`config.mk`:
```
export PLATFORM = ihp-sg13g2
export DESIGN_NAME = imem_boot_loader
export DESIGN_NICKNAME = d
export VERILOG_FILES = /design/src/rtl/imem_boot_loader.sv
export SDC_FILE = /design/constraint.sdc
export NUM_CORES = 1
export LEC_CHECK = 0
export ABC_AREA = 1
export CAP_MARGIN = 0
export CORE_ASPECT_RATIO = 1.4
export CORE_MARGIN = 20
export CORE_UTILIZATION = 45
export CTS_CLUSTER_DIAMETER = 120
export DETAILED_ROUTE_END_ITERATION = 6
export DONT_BUFFER_PORTS = 1
export GPL_ROUTABILITY_DRIVEN = 0
export PLACE_DENSITY = 0.72
export RECOVER_POWER = 50
export SLEW_MARGIN = 15
export SYNTH_ARGS = -nofsm -noshare
export SYNTH_HDL_FRONTEND = slang
export SYNTH_SLANG_ARGS = --single-unit
```
`constraint.sdc`:
```
create_clock -name clk -period 1.65 [get_ports clk]
set_input_delay 0.165 -clock clk [delete_from_list [all_inputs] [get_ports clk]]
set_output_delay 0.165 -clock clk [all_outputs]
set_load 0.005 [all_outputs]
```
`src/rtl/imem_boot_loader.sv`:
```
// rtl/imem_boot_loader.sv - boot-time sequencer for instruction memory clear and program load
// Holds the CPU in reset, clears the memory, then streams program words into it from address 0.
module imem_boot_loader #(
   parameter int DEPTH        = 256,
   parameter int CLEAR_CYCLES = 1
) (
   input  logic        clk,
   input  logic        reset,
   input  logic        start,
   input  logic        load_valid,
   input  logic [31:0] load_data,
   input  logic        load_last,
   output logic        load_ready,
   output logic        instruction_reset,
   output logic        write_signal,
   output logic [31:0] instruction_write,
   output logic [31:0] write_address,
   output logic        cpu_reset,
   output logic        busy,
   output logic        done,
   output logic        error,
   output logic [8:0]  words_loaded
);

   typedef enum logic [2:0] {
      S_IDLE,
      S_CLEAR,
      S_LOAD,
      S_DONE,
      S_ERROR
   } state_t;

   localparam logic [8:0] DEPTH_W    = 9'(DEPTH);
   localparam logic [3:0] CLEAR_LAST = 4'(CLEAR_CYCLES - 1);

   state_t     state;
   logic [3:0] clear_cnt;
   logic       accept;

   // load_ready comes straight from the state so it never combinationally depends on load_valid
   assign load_ready = (state == S_LOAD);
   assign accept     = load_valid && load_ready;

   always_ff @(posedge clk or posedge reset) begin
      if (reset) begin
         state             <= S_IDLE;
         clear_cnt         <= 4'd0;
         words_loaded      <= 9'd0;
         instruction_reset <= 1'b0;
         write_signal      <= 1'b0;
         instruction_write <= 32'd0;
         write_address     <= 32'd0;
         cpu_reset         <= 1'b1;
         busy              <= 1'b0;
         done              <= 1'b0;
         error             <= 1'b0;
      end else begin
         write_signal <= 1'b0;
         case (state)
            S_IDLE, S_DONE, S_ERROR: begin
               if (start) begin
                  state             <= S_CLEAR;
                  clear_cnt         <= 4'd0;
                  instruction_reset <= 1'b1;
                  cpu_reset         <= 1'b1;
                  busy              <= 1'b1;
                  done              <= 1'b0;
                  error             <= 1'b0;
               end
            end

            S_CLEAR: begin
               if (clear_cnt == CLEAR_LAST) begin
                  state             <= S_LOAD;
                  instruction_reset <= 1'b0;
                  words_loaded      <= 9'd0;
               end else begin
                  clear_cnt <= clear_cnt + 4'd1;
               end
            end

            S_LOAD: begin
               if (accept) begin
                  if (words_loaded < DEPTH_W) begin
                     write_signal      <= 1'b1;
                     instruction_write <= load_data;
                     write_address     <= {23'd0, words_loaded};
                     words_loaded      <= words_loaded + 9'd1;
                     if (load_last) begin
                        state     <= S_DONE;
                        busy      <= 1'b0;
                        done      <= 1'b1;
                        cpu_reset <= 1'b0;
                     end
                  end else begin
                     // memory already full: drop the beat and flag overflow
                     state <= S_ERROR;
                     busy  <= 1'b0;
                     error <= 1'b1;
                  end
               end
            end

            default: state <= S_IDLE;
         endcase
      end
   end

endmodule
```
---- Word-level counts from Yosys, hierarchy flattened ----
Index checks and enable logic that the tools add are counted.
operators by class
  add/sub/neg operators ................... 2
  order comparisons ....................... 1
  eq/ne operators ......................... 12
  multiplexer cells ....................... 34
  reduce and logical (&&, ||, !) cells .... 15
operators with widths
  kind                   number
  $mux W9                3
  $pmux W9 S2            1
  $mux W1                16
  $reduce_and A4 Y1      4
  $mux W3                5
  $ne A2 B2 Y1 const B   5
  $pmux W1 S2            5
  $add A9 B1 Y9 const B  1
  $lt A9 B9 Y1 const B   1
  $pmux W3 S3            1
  $reduce_and A3 Y1      3
  $mux W4                2
  $pmux W4 S2            1
  $eq A3 B2 Y1 const B   2
  $reduce_bool A2 Y1     3
  $reduce_and A5 Y1      1
  $add A4 B1 Y4 const B  1
  $logic_not A4 Y1       1
  $ne A2 B1 Y1 const B   2
  $eq A3 B1 Y1 const B   1
  $eq A3 B3 Y1 const B   1
  $logic_not A3 Y1       1
  $ne A3 B3 Y1 const B   1
  $reduce_or A3 Y1       1
  $logic_and A1 B1 Y1    1
word-level totals
  register bits after elaboration ......... 63
  bits of input ports ..................... 37
  output and inout port bits .............. 80
  word-level logic and storage cells ...... 75

---- Logic depth before layout (Yosys ltp) ----
Gate-level depths: netlist of run 1.
  word-level depth ........................ 4
  mapped depth ............................ 9
  gate-level depth less buffers ........... 8

---- Least setup slack after synthesis of run 1 ----
OpenSTA, ideal clock, no wires.
  path type ............................... register -> register
  start ................................... register state[1]
  end ..................................... register write_address[1]
  library setup time ...................... 0.122 ns
  arrival time ............................ 0.917 ns
  required time ........................... 1.528 ns
  path slack .............................. 0.611 ns
  stages on the path, launching flop included .. 8
  buffers on the path ..................... 2
  clock period less this slack ............ 1.039 ns
  cells stage by stage .................... dfrbpq_1 inv_4 nor3_2 nand2b_2 nor2_2 buf_8 buf_8 mux2_1
between the ends
  word-level cells in the longest chain between the ends .. 3
RTL lines
  item                                  RTL line  text
  start: declaration                    36        state_t state;
  start signal: assignment              46        state <= S_IDLE;
  start signal: assignment              62        state <= S_CLEAR;
  start signal: assignment              74        state <= S_LOAD;
  $eq A3 B2 Y1 *                        41        assign load_ready = (state == S_LOAD);
  named net load_ready                  13        output logic load_ready,
  $logic_and A1 B1 Y1                   42        assign accept = load_valid && load_ready;
  $reduce_and A3 Y1 (no source line) *  --
  end signal: assignment                87        write_address <= {23'd0, words_loaded};
  end: declaration                      17        output logic [31:0] write_address,
The timed path passes the listed nets; every way through them passes the cells marked *.
A chain may end at the register's enable or synchronous reset.

---- Final worst setup path of run 1 ----
  start ................................... register state[1]
  end ..................................... register instruction_write[21]
between the ends
  word-level cells in the longest chain between the ends .. 3
RTL lines
  item                                  RTL line  text
  $eq A3 B2 Y1 *                        41, 59
  $logic_and A1 B1 Y1                   42
  $reduce_and A3 Y1 (no source line) *  --
  end signal: assignment                86        instruction_write <= load_data;
  end: declaration                      16        output logic [31:0] instruction_write,
Every way passes the cells marked *; elsewhere a longest branch is shown, timed or not.

==> results by group, run 1 <==
Status
  • Status: complete, but fails checks
  • Violated checks: max-fanout violations

Die
  • Initial Util: between 40% and 50%
  • # Taps: 0
  • Die X: 129.3 um
  • Die height: roughly 160 um
  • Row count: 32
  • Ports: approximately 120
  • Core Footprint: 10740 um^2
  • Die Area: ~21000 um^2

Routing
  • Remaining DRCs: 0
  • WL/cell: 31.34 um
  • Metal4 WL post-DR: around 110 um
  • Routed wl Metal3: between 4000 and 5000 um
  • First-pass iteration count of the detailed router: 4
  • DRT iter0 DRCs: around 110
  • WL Metal2: ~5400 um
  • ANT nets after route: 0
  • WL final: roughly 9900 um
  • Vias/cell: just under 6
  • Vias: ~1800

Power
  • Sw frac: 21.69%
  • Reg power frac: a little over three fifths
  • Static Leakage: between 300 and 400 nW
  • Power per Cell Area: approximately 900 nW/um^2
  • Clk pwr share: approximately a fifth
  • Int Power: 0.004131 W
  • Sw Pwr: around 0.0011 W
  • Max rail drop VDD: roughly 0.010 V
  • Logic pwr share: 15.7%

Timing
  • Worst Tran Pin Value: between 200 and 250 ps
  • Final setup viols: 0
  • Period minus WS final: 1289 ps
  • Max-fanout violation count: 1
  • Crit share post-route: 78.11%
  • Setup TNS: 0 ps
  • PnR worst setup slack: between 300 and 400 ps
  • Slew Limit Fails: 0
  • Final Hold Viols: 0
  • Maximum clock frequency: 775.9 MHz
  • Slew headroom: approximately nine tenths
  • Clk_skew: 4.914 ps
  • RSZ-0062 raised after global routing: false

GRT
  • Global-route wire length before repair: 14540 um
  • Grt total ovfl: 0
  • Initial antenna violation count: 0
  • Number of global-route vias before repair: between 1500 and 2000
  • Largest net degree at the start of global routing: 17
  • Total GRT Usage: around 6.6%

Critical path
  • CP Launch Type: flip-flop
  • Critical Path RT: around 1900 ps
  • Class of the most critical setup path: flip-flop to flip-flop
  • CP arrival: around 1500 ps
  • Max FO, Critical Path: 8
  • CP endpoint kind: flip-flop
  • Reg2reg setup slack: ~360 ps

Placed design
  • Dpl ws: around 410 ps
  • Post-DP HPWL: between 7000 and 8000 um
  • Port Buf Inserts: 0
  • Placed cell areas: just over 5000 um^2

Worst hold path
  • Type of the tightest min-delay check: input port to flip-flop

Clock network
  • Root buffer cell: buf_4
  • CTS Hold Bufs: 32
  • Worst-path clk slew: about 30 ps
  • # Post-CTS Setup Buffers: 0
  • Clock H-tree levels: 4
  • Inserted Clock Buffers: 17
  • Clk sinks: 63
  • Clk Latency, worst-skew pair: between 300 and 400 ps
  • # resized after CTS: 0
  • CTS max path bufs: 2
  • TritonCTS clock tree: built

Layout
  • ANT cells: 0
  • Fillers: around 550
  • Final Net Count: 353
  • Area grow syn2layout: 19.30%
  • Share of layout cells above drive strength 1: approximately 8.6%
  • Fin area: roughly 6000 um^2

Synth
  • Post-synth cell types: 25
  • Seq cells post-synth: 63
  • Synth top area cells: dfrbpq_1 61%, mux2_1 12%, nand2_1 3.8%
  • Syn Area/Cell: a little over 20 um^2
  • Post-synth top area share: 61.47%
  • Yosys Warn Count: 1
  • Largest area contributor in the netlist: dfrbpq_1
  • Netlist Area Pre-Place: between 5000 and 6000 um^2
  • Main flop type after synthesis: dfrbpq_1
  • Top-count cell post-synth: dfrbpq_1
  • Post-synthesis cell count: 247
  • Commonest cells post-synth: 63 x dfrbpq_1, 34 x mux2_1, 26 x nand2_1
  • Sequential fraction of the synthesis area: between 60% and 70%

Flow run
  • MaxCap Viol Count: 0
==> routing by layer <==
| metal | global-route usage (%) | up-vias | part of all wire, % |
|---|---|---|---|
| Metal2 | 17.09 | 835 | 55 |
| Metal3 | 10.05 | 20 | 44 |
| Metal4 | 0 | 0 | 1.1 |
| Metal5 | 0 | - | 0 |
| Metal1 | - | 962 | - |
==> final cells by class <==
| type | count | area [um^2] | share of cell area (%) |
|---|---|---|---|
| inverters | 23 | 132.5 | 2.211 |
| multi-input cells | 131 | 1486 | 24.81 |
| repair buffers | 57 | 720.3 | 12.03 |
| tie cells | 23 | 166.9 | 2.787 |
| clock buffers | 17 | 391.9 | 6.543 |
| clock inverters | 1 | 5.443 | 0.09088 |
| flip-flops and latches | 63 | 3086 | 51.53 |
==> path summary, 6_finish.rpt <==
path / startpoint / endpoint / depth (start not counted)
worst max-delay path: state[1]$_DFFE_PP0P_ / instruction_write[21]$_DFFE_PP0P_ / 7
min in group asynchronous: reset / instruction_write[20]$_DFFE_PP0P_ / 1
worst min-delay path: start / busy$_DFFE_PP0P_ / 2
max in group asynchronous: reset / instruction_write[16]$_DFFE_PP0P_ / 4
worst max register to register: state[1]$_DFFE_PP0P_ / instruction_write[21]$_DFFE_PP0P_ / 7
worst min register to register: cpu_reset$_DFFE_PP1P_ / cpu_reset$_DFFE_PP1P_ / 2
==> cell usage in the layout, fill, tap and decap left out, types with 5 or more instances in the layout <==
cell and n:
nor2b_1 5, tielo 23, dfrbpq_1 63, o21ai_1 13, inv_1 22, nand2_1 26, nand3_1 11, buf_8 17
mux2_1 34, dlygate4sd3_1 32, buf_1 24, a21oi_1 11, nor2_1 13
==> cells by family (layout without fill, tap and decap cells) <==
group	Yosys count	after routing	share of synthesized area [%]
xor+xnor	2	2	0.5782
compound gates	29	29	5.601
mux	34	34	12.29
buf+inv	52	98	8.782
flops	63	63	61.47
simple gates	66	66	11.13
other cells	1	23	0.1446
==> worst max-delay path: stages, from the launching register on <==
cell,delay (ps)
dfrbpq_1,250
inv_4,50
nor3_2,90
nand2b_2,80
nor2_2,150
buf_8,130
buf_1,210
mux2_1,220
==> power by group through the flow <==
| stage | Sequential [W] | Combinational, W | Clock, W |
|---|---|---|---|
| floorplan | 0.00320 | 0.000672 | 0 |
| global placement | 0.00337 | 0.000738 | 0 |
| detailed placement | 0.00337 | 0.000770 | 0 |
| CTS | 0.00335 | 0.000826 | 0.00115 |
| global route | 0.00340 | 0.000935 | 0.00121 |
| finish | 0.00332 | 0.000828 | 0.00113 |
==> stage by stage <==
step / hold slack (ps) / utilization (%) / cells / total power, W
floorplan: 263.3 / - / 269 / 0.003868
global route: 16.60 / 55.76 / 315 / 0.005545
detailed placement: 292.4 / 47.20 / 265 / 0.004136
finish: 37.23 / 55.76 / 315 / 0.005276
CTS: 26.96 / 55.76 / 315 / 0.005328
global placement: 279.2 / 47.13 / 264 / 0.004103
==> state kept, by name, summed over array words and instances (netlist names) <==
name               cells
done                   1
clear_cnt              4
instruction_write     32
state                  3
cpu_reset              1
words_loaded           9
error                  1
instruction_reset      1
busy                   1
write_signal           1
write_address          9
Note: power is estimated with default switching activity, not from simulation.
==> inputs of run 2 (changes only) <==
==> constraint.sdc (replaced) <==
create_clock -name clk -period 1.2 [get_ports clk]
set_input_delay 0.12 -clock clk [delete_from_list [all_inputs] [get_ports clk]]
set_output_delay 0.12 -clock clk [all_outputs]
set_load 0.005 [all_outputs]
==> results by group, run 2 (synthesis results as in run 1) <==
Status
  • Status: complete, but fails checks
  • Violated checks: max-fanout violations

Placed design
  • Post-DP HPWL: approximately 7500 um
  • Port Buf Inserts: 0

Die
  • Ports: 117
  • Row count: 32
  • Die height: 165.0 um
  • Initial Util: 46.74%
  • Core Footprint: 10740 um^2
  • Die X: roughly 130 um
  • Die Area: ~21000 um^2
  • # Taps: 0

Timing
  • Clk_skew: 8.128 ps
  • Setup TNS: 0 ps
  • Max-fanout violation count: 1
  • Final setup viols: 0
  • Slew headroom: around nine tenths
  • RSZ-0062 raised after global routing: false
  • Maximum clock frequency: between 900 and 1000 MHz
  • Slew Limit Fails: 0
  • Crit share post-route: between 90% and 100%
  • Final Hold Viols: 0
  • Worst Tran Pin Value: 230.6 ps
  • Period minus WS final: around 1100 ps

Power
  • Reg power frac: ~62%
  • Sw frac: between 20% and 30%
  • Max rail drop VDD: 0.006779 V
  • Logic pwr share: 16.8%
  • Clk pwr share: roughly a fifth
  • Power per Cell Area: roughly 1200 nW/um^2
  • Int Power: 0.005717 W
  • Static Leakage: 336.4 nW
  • Final Power: about 0.0073 W
  • Sw Pwr: 0.001605 W

Critical path
  • CP arrival: ~1300 ps
  • R2r worst-path depth: 7
  • Reg2reg start: state[1]$_DFFE_PP0P_
  • CP endpoint kind: flip-flop
  • Class of the most critical setup path: flip-flop to flip-flop
  • Max FO, Critical Path: 8
  • End of the worst register-to-register path: instruction_write[16]$_DFFE_PP0P_
  • Reg2reg setup slack: between 100 and 150 ps
  • Critical Path RT: 1410 ps
  • CP Launch Type: flip-flop
  • CP Launch Point: state[1]$_DFFE_PP0P_

Layout
  • Area grow syn2layout: 20.71%
  • Final Net Count: 358
  • Most frequent cells in the layout: 62 x dfrbpq_1, 34 x mux2_1, 34 x dlygate4sd3_1
  • Max reg flops: 32
  • ANT cells: 0
  • Largest registers: instruction_write (32), words_loaded (9), write_address (9)
  • Share of layout cells above drive strength 1: about a tenth
  • Layout Utilization: 56.42%
  • Fillers: 560
  • Largest Register: instruction_write
  • Commonest non-fill, non-tap cell in the layout: dfrbpq_1

Worst hold path
  • Hold Path Cell Cnt: 4
  • Hold EP: state[1]$_DFFE_PP0P_
  • Worst hold start: load_last
  • Type of the tightest min-delay check: input port to flip-flop

Clock network
  • TritonCTS clock tree: built
  • Worst-path clk slew: about 30 ps
  • CTS max path bufs: 2
  • Inserted Clock Buffers: 17
  • Clk sinks: 63
  • Root buffer cell: buf_4
  • Clk Latency, worst-skew pair: approximately 330 ps
  • Clock H-tree levels: 4

Routing
  • Vias: 1850
  • WL/cell: 31.12 um
  • Remaining DRCs: 0
  • First-pass iteration count of the detailed router: 4
  • Vias/cell: just under 6
  • DRT iter0 DRCs: a little under 90
  • WL final: ~10000 um
  • ANT nets after route: 0

GRT
  • Number of global-route vias before repair: between 1500 and 2000
  • Global-route wire length before repair: between 10000 and 15000 um
  • Largest net degree at the start of global routing: 17
  • Initial antenna violation count: 0
  • Total GRT Usage: slightly below 7%
  • Grt total ovfl: 0

Flow run
  • MaxCap Viol Count: 0
## run 2: cell count changes in the layout (fill, tap and decap cells not counted)
cell,before,now
buf_2,0,4
dfrbpq_2,0,1
dlygate4sd3_1,32,34
buf_4,1,2
dfrbpq_1,63,62
buf_1,24,22
## run 2: metrics by stage
step	setup slack (ps)	std cells	cell area [um^2]	hold slack, ps
detailed placement	64.61	267	5097	250.3
finish	107.4	320	6060	35.87
floorplan	161.4	269	5182	249.1
global placement	101.2	267	5097	250.0
CTS	63.33	319	6049	26.96
global route	9.586	320	6060	10.18
## run 2: final cells by class
cell class | instances | area (um^2) | share of cell area [%]
sequential | 63 | 3088 | 50.96
clock inverter | 1 | 5.443 | 0.08982
inverter | 23 | 132.5 | 2.186
timing repair buffer | 62 | 789.3 | 13.02
multi-input combinational | 131 | 1486 | 24.52
tie | 23 | 166.9 | 2.754
clock buffer | 17 | 391.9 | 6.467
## run 2: critical path: stages (launching register included)
cell,delay [ps]
dfrbpq_2,220
inv_4,40
nor3_2,90
nand2b_2,70
nor2_2,80
buf_2,150
buf_4,150
mux2_1,170
## run 2: power by group through the flow
stage          sequential (W)  combinational, W  clock, W
3_5_place_dp          0.00459           0.00114         0
6_report              0.00454           0.00123   0.00155
3_3_place_gp          0.00457           0.00111         0
5_1_grt               0.00463           0.00140   0.00168
4_1_cts               0.00456           0.00122   0.00158
2_1_floorplan         0.00439          0.000924         0
## run 2: repair_timing
item	4_1_cts	5_1_grt
hold endpoints to repair	35	0
resized for setup	0	3
endpoints found under the setup margin	0	19
setup buffers	0	1
hold buffers	34	0
## run 2: routing by layer
metal / wire length, um / up-vias / GRT usage, %
Metal2: 5694 / 868 / 17.99
Metal3: 4219 / 8 / 10.05
Metal5: 7 / - / 0
Metal1: - / 972 / -
Metal4: 38 / 2 / 0
## run 2: worst max path at each step
stage,endpoint,slack (ps),cells after the start
after floorplan,write_address[1]$_DFFE_PP0P_,160,7
after global placement,instruction_write[7]$_DFFE_PP0P_,100,7
after global routing,words_loaded[8]$_DFFE_PP0P_,10,4
after detailed placement,instruction_write[9]$_DFFE_PP0P_,60,7
final,instruction_write[16]$_DFFE_PP0P_,110,7
after CTS,instruction_write[14]$_DFFE_PP0P_,60,7
==> inputs of run 3 (changes only) <==
--- a/config.mk
+++ b/config.mk
@@ -5,16 +5,15 @@
 export SDC_FILE = /design/constraint.sdc
 export NUM_CORES = 1
 export LEC_CHECK = 0
-export ABC_AREA = 1
 export CAP_MARGIN = 0
 export CORE_ASPECT_RATIO = 1.4
 export CORE_MARGIN = 20
-export CORE_UTILIZATION = 45
+export CORE_UTILIZATION = 61
 export CTS_CLUSTER_DIAMETER = 120
 export DETAILED_ROUTE_END_ITERATION = 6
 export DONT_BUFFER_PORTS = 1
 export GPL_ROUTABILITY_DRIVEN = 0
-export PLACE_DENSITY = 0.72
+export PLACE_DENSITY = 0.9
 export RECOVER_POWER = 50
 export SLEW_MARGIN = 15
 export SYNTH_ARGS = -nofsm -noshare
==> results by group, run 3 <==
Critical path
  • Buf/Inv on CP: 2
  • CP Launch Point: state[2]$_DFFE_PP0P_
  • Crit-path slowest cell: dfrbpq_1
  • Largest stage delay on the critical path: roughly 210 ps
  • CP Cell Sequence: buf_2 > nand2b_1 > nor2_2 > buf_4
  • CP Launch Type: flip-flop
  • Max FO, Critical Path: 8
  • Reg2reg start: state[2]$_DFFE_PP0P_
  • Critical Path RT: 1080 ps
  • Crit-path leading delay family: buffers and inverters
  • Class of the most critical setup path: flip-flop to output pin
  • CP arrival: 1000 ps
  • CP endpoint kind: output pin

GRT
  • Global-route wire length before repair: about 16000 um
  • Largest net degree at the start of global routing: 17
  • Metal4 usage: 0%
  • Metal3 Usage GRT: 11.25%
  • Layer with the highest usage: Metal2
  • GR Util Metal2: a little over a quarter
  • Number of global-route vias before repair: roughly 2000
  • Grt total ovfl: 0
  • Initial antenna violation count: 0
  • Total GRT Usage: ~9%

Layout
  • Most frequent cells in the layout: 63 x dfrbpq_1, 35 x dlygate4sd3_1, 32 x mux2_1
  • Max reg flops: 32
  • Area grow syn2layout: 20.62%
  • Commonest non-fill, non-tap cell in the layout: dfrbpq_1
  • ANT cells: 0
  • Share of layout cells above drive strength 1: about a tenth
  • Final Net Count: 362
  • Largest registers: instruction_write (32), words_loaded (9), write_address (9)
  • Largest Register: instruction_write
  • Fin area: slightly above 6000 um^2

Power
  • Max rail drop VDD: between 0.009 and 0.01 V
  • Logic pwr share: ~20%
  • Clk pwr share: between 20% and 30%
  • Static Leakage: approximately 180 nW
  • Power per Cell Area: 1184 nW/um^2
  • Sw frac: 22.86%
  • Int Power: between 0.005 and 0.006 W
  • Sw Pwr: between 0.0015 and 0.002 W
  • Reg power frac: 58.5%

Timing
  • PnR worst setup slack: 75.24 ps
  • Worst Tran Pin Value: 224.5 ps
  • Slew Limit Fails: 0
  • Final Hold Viols: 0
  • Clk_skew: ~2.9 ps
  • Period minus WS final: 1125 ps
  • Crit share post-route: between 90% and 100%
  • Slew headroom: approximately 90%
  • Final setup viols: 0
  • Maximum clock frequency: about 890 MHz
  • RSZ-0062 raised after global routing: false
  • Setup TNS: 0 ps
  • Max-fanout violation count: 1

Routing
  • ANT nets after route: 0
  • WL final: ~11000 um
  • Remaining DRCs: 0
  • DRT iter0 DRCs: 211
  • Vias: roughly 2000
  • Vias/cell: 6.309
  • WL/cell: roughly 34 um
  • First-pass iteration count of the detailed router: 4

Synth
  • Sequential fraction of the synthesis area: 60.15%
  • Post-synth cell types: 31
  • Netlist Area Pre-Place: 5131 um^2
  • Synth top area cells: dfrbpq_1 60%, mux2_1 11%, o21ai_1 4.1%
  • Seq cells post-synth: 63
  • Yosys Warn Count: 1
  • Top-count cell post-synth: dfrbpq_1
  • Main flop type after synthesis: dfrbpq_1
  • Syn Area/Cell: 20.61 um^2
  • Post-synthesis cell count: 249
  • Commonest cells post-synth: 63 x dfrbpq_1, 32 x mux2_1, 23 x buf_1, 23 x o21ai_1, 16 x inv_1
  • Post-synth top area share: around three fifths
  • Largest area contributor in the netlist: dfrbpq_1

Clock network
  • Inserted Clock Buffers: 17
  • Worst-path clk slew: roughly 30 ps
  • Clock H-tree levels: 4
  • TritonCTS clock tree: built
  • Clk sinks: 63
  • CTS max path bufs: 2
  • Clk Latency, worst-skew pair: between 300 and 400 ps
  • Root buffer cell: buf_4

Placed design
  • Dpl ws: 106.0 ps
  • Port Buf Inserts: 0
  • Placed cell areas: 5195 um^2
  • Post-DP HPWL: 8016 um

Die
  • Die Area: between 15000 and 20000 um^2
  • Initial Util: about 63%
  • Die height: approximately 150 um
  • Die X: between 100 and 150 um
  • Ports: between 100 and 150
  • # Taps: 0
  • Row count: 28
  • Core Footprint: ~8000 um^2

Worst hold path
  • Type of the tightest min-delay check: input port to flip-flop
  • Worst hold start: load_valid

Status
  • Status: complete, but fails checks
  • Violated checks: max-fanout violations

Flow run
  • MaxCap Viol Count: 0
## run 3: changes by cell type in the layout (fill, tap and decap cells not counted), moves of 6 or more
| cell | change |
|---|---|
| o21ai_1 | +10 |
| nand2_1 | -12 |
| a22oi_1 | +6 |
| nand2b_1 | +7 |
| a21oi_1 | -7 |
## run 3: per-stage QoR
| step | instances | hold slack [ps] | power, W | util [%] |
|---|---|---|---|---|
| 6_report | 324 | 10.75 | 0.007325 | 75.67 |
| 5_1_grt | 324 | 3.190 | 0.007632 | 75.67 |
| 4_1_cts | 324 | 8.858 | 0.007303 | 75.53 |
| 3_5_place_dp | 269 | 250.3 | 0.005636 | 63.51 |
| 3_3_place_gp | 269 | 250.0 | 0.005544 | 63.51 |
| 2_1_floorplan | 271 | 249.1 | 0.005257 | - |
## run 3: logic make-up (layout without fill, tap and decap cells)
kind of cell              after synthesis  in the layout  synth area share, %
DFF                                    63             63                60.15
and+or+nand+nor                        62             62                11.17
buffers and inverters                  51            104                9.300
AOI/OAI and AO/OA                      37             37                7.067
muxes                                  32             32                11.32
xor gates and xnor gates                3              3               0.8487
other                                   1             23               0.1415
## run 3: path summary, 6_finish.rpt
path	endpoint	slack, ps	cells past startpoint
max reg2reg	state[0]$_DFFE_PP0P_	110	6
min	state[2]$_DFFE_PP0P_	10	3
min reg2reg	write_address[8]$_DFFE_PP0P_	290	1
max	load_ready	80	4
max in group asynchronous	write_address[2]$_DFFE_PP0P_	640	3
min in group asynchronous	instruction_write[7]$_DFFE_PP0P_	190	2
## run 3: cell type report
| type | count | area, um^2 |
|---|---|---|
| fillers | 302 | 1990 |
| repair buffers | 69 | 865.5 |
| multi-input cells | 134 | 1568 |
| clock buffers | 17 | 391.9 |
| flip-flops and latches | 63 | 3086 |
| inverters | 17 | 105.2 |
| tie cells | 23 | 166.9 |
| clock inverters | 1 | 5.443 |
## run 3: layer usage
| metal | up-vias | wire (um) |
|---|---|---|
| Metal5 | - | 0 |
| Metal4 | 0 | 242 |
| Metal3 | 52 | 4078 |
| Metal2 | 985 | 6789 |
| Metal1 | 1007 | - |
## run 3: power groups by stage
stage | Combinational (W) | Clock (W) | Sequential [W]
3_3_place_gp | 0.00125 | 0 | 0.00430
2_1_floorplan | 0.00114 | 0 | 0.00412
4_1_cts | 0.00142 | 0.00159 | 0.00430
5_1_grt | 0.00161 | 0.00166 | 0.00436
6_report | 0.00147 | 0.00156 | 0.00429
3_5_place_dp | 0.00131 | 0 | 0.00432
## run 3: timing repair
item,4_1_cts,5_1_grt
hold endpoints to repair,36,0
setup buffers,2,0
resized for setup,0,5
endpoints found under the setup margin,1,4
hold buffers,35,0
## run 3: worst min-delay path, stage by stage
cell,delay (ps)
nand2_1,40
nand2b_1,90
o21ai_1,50
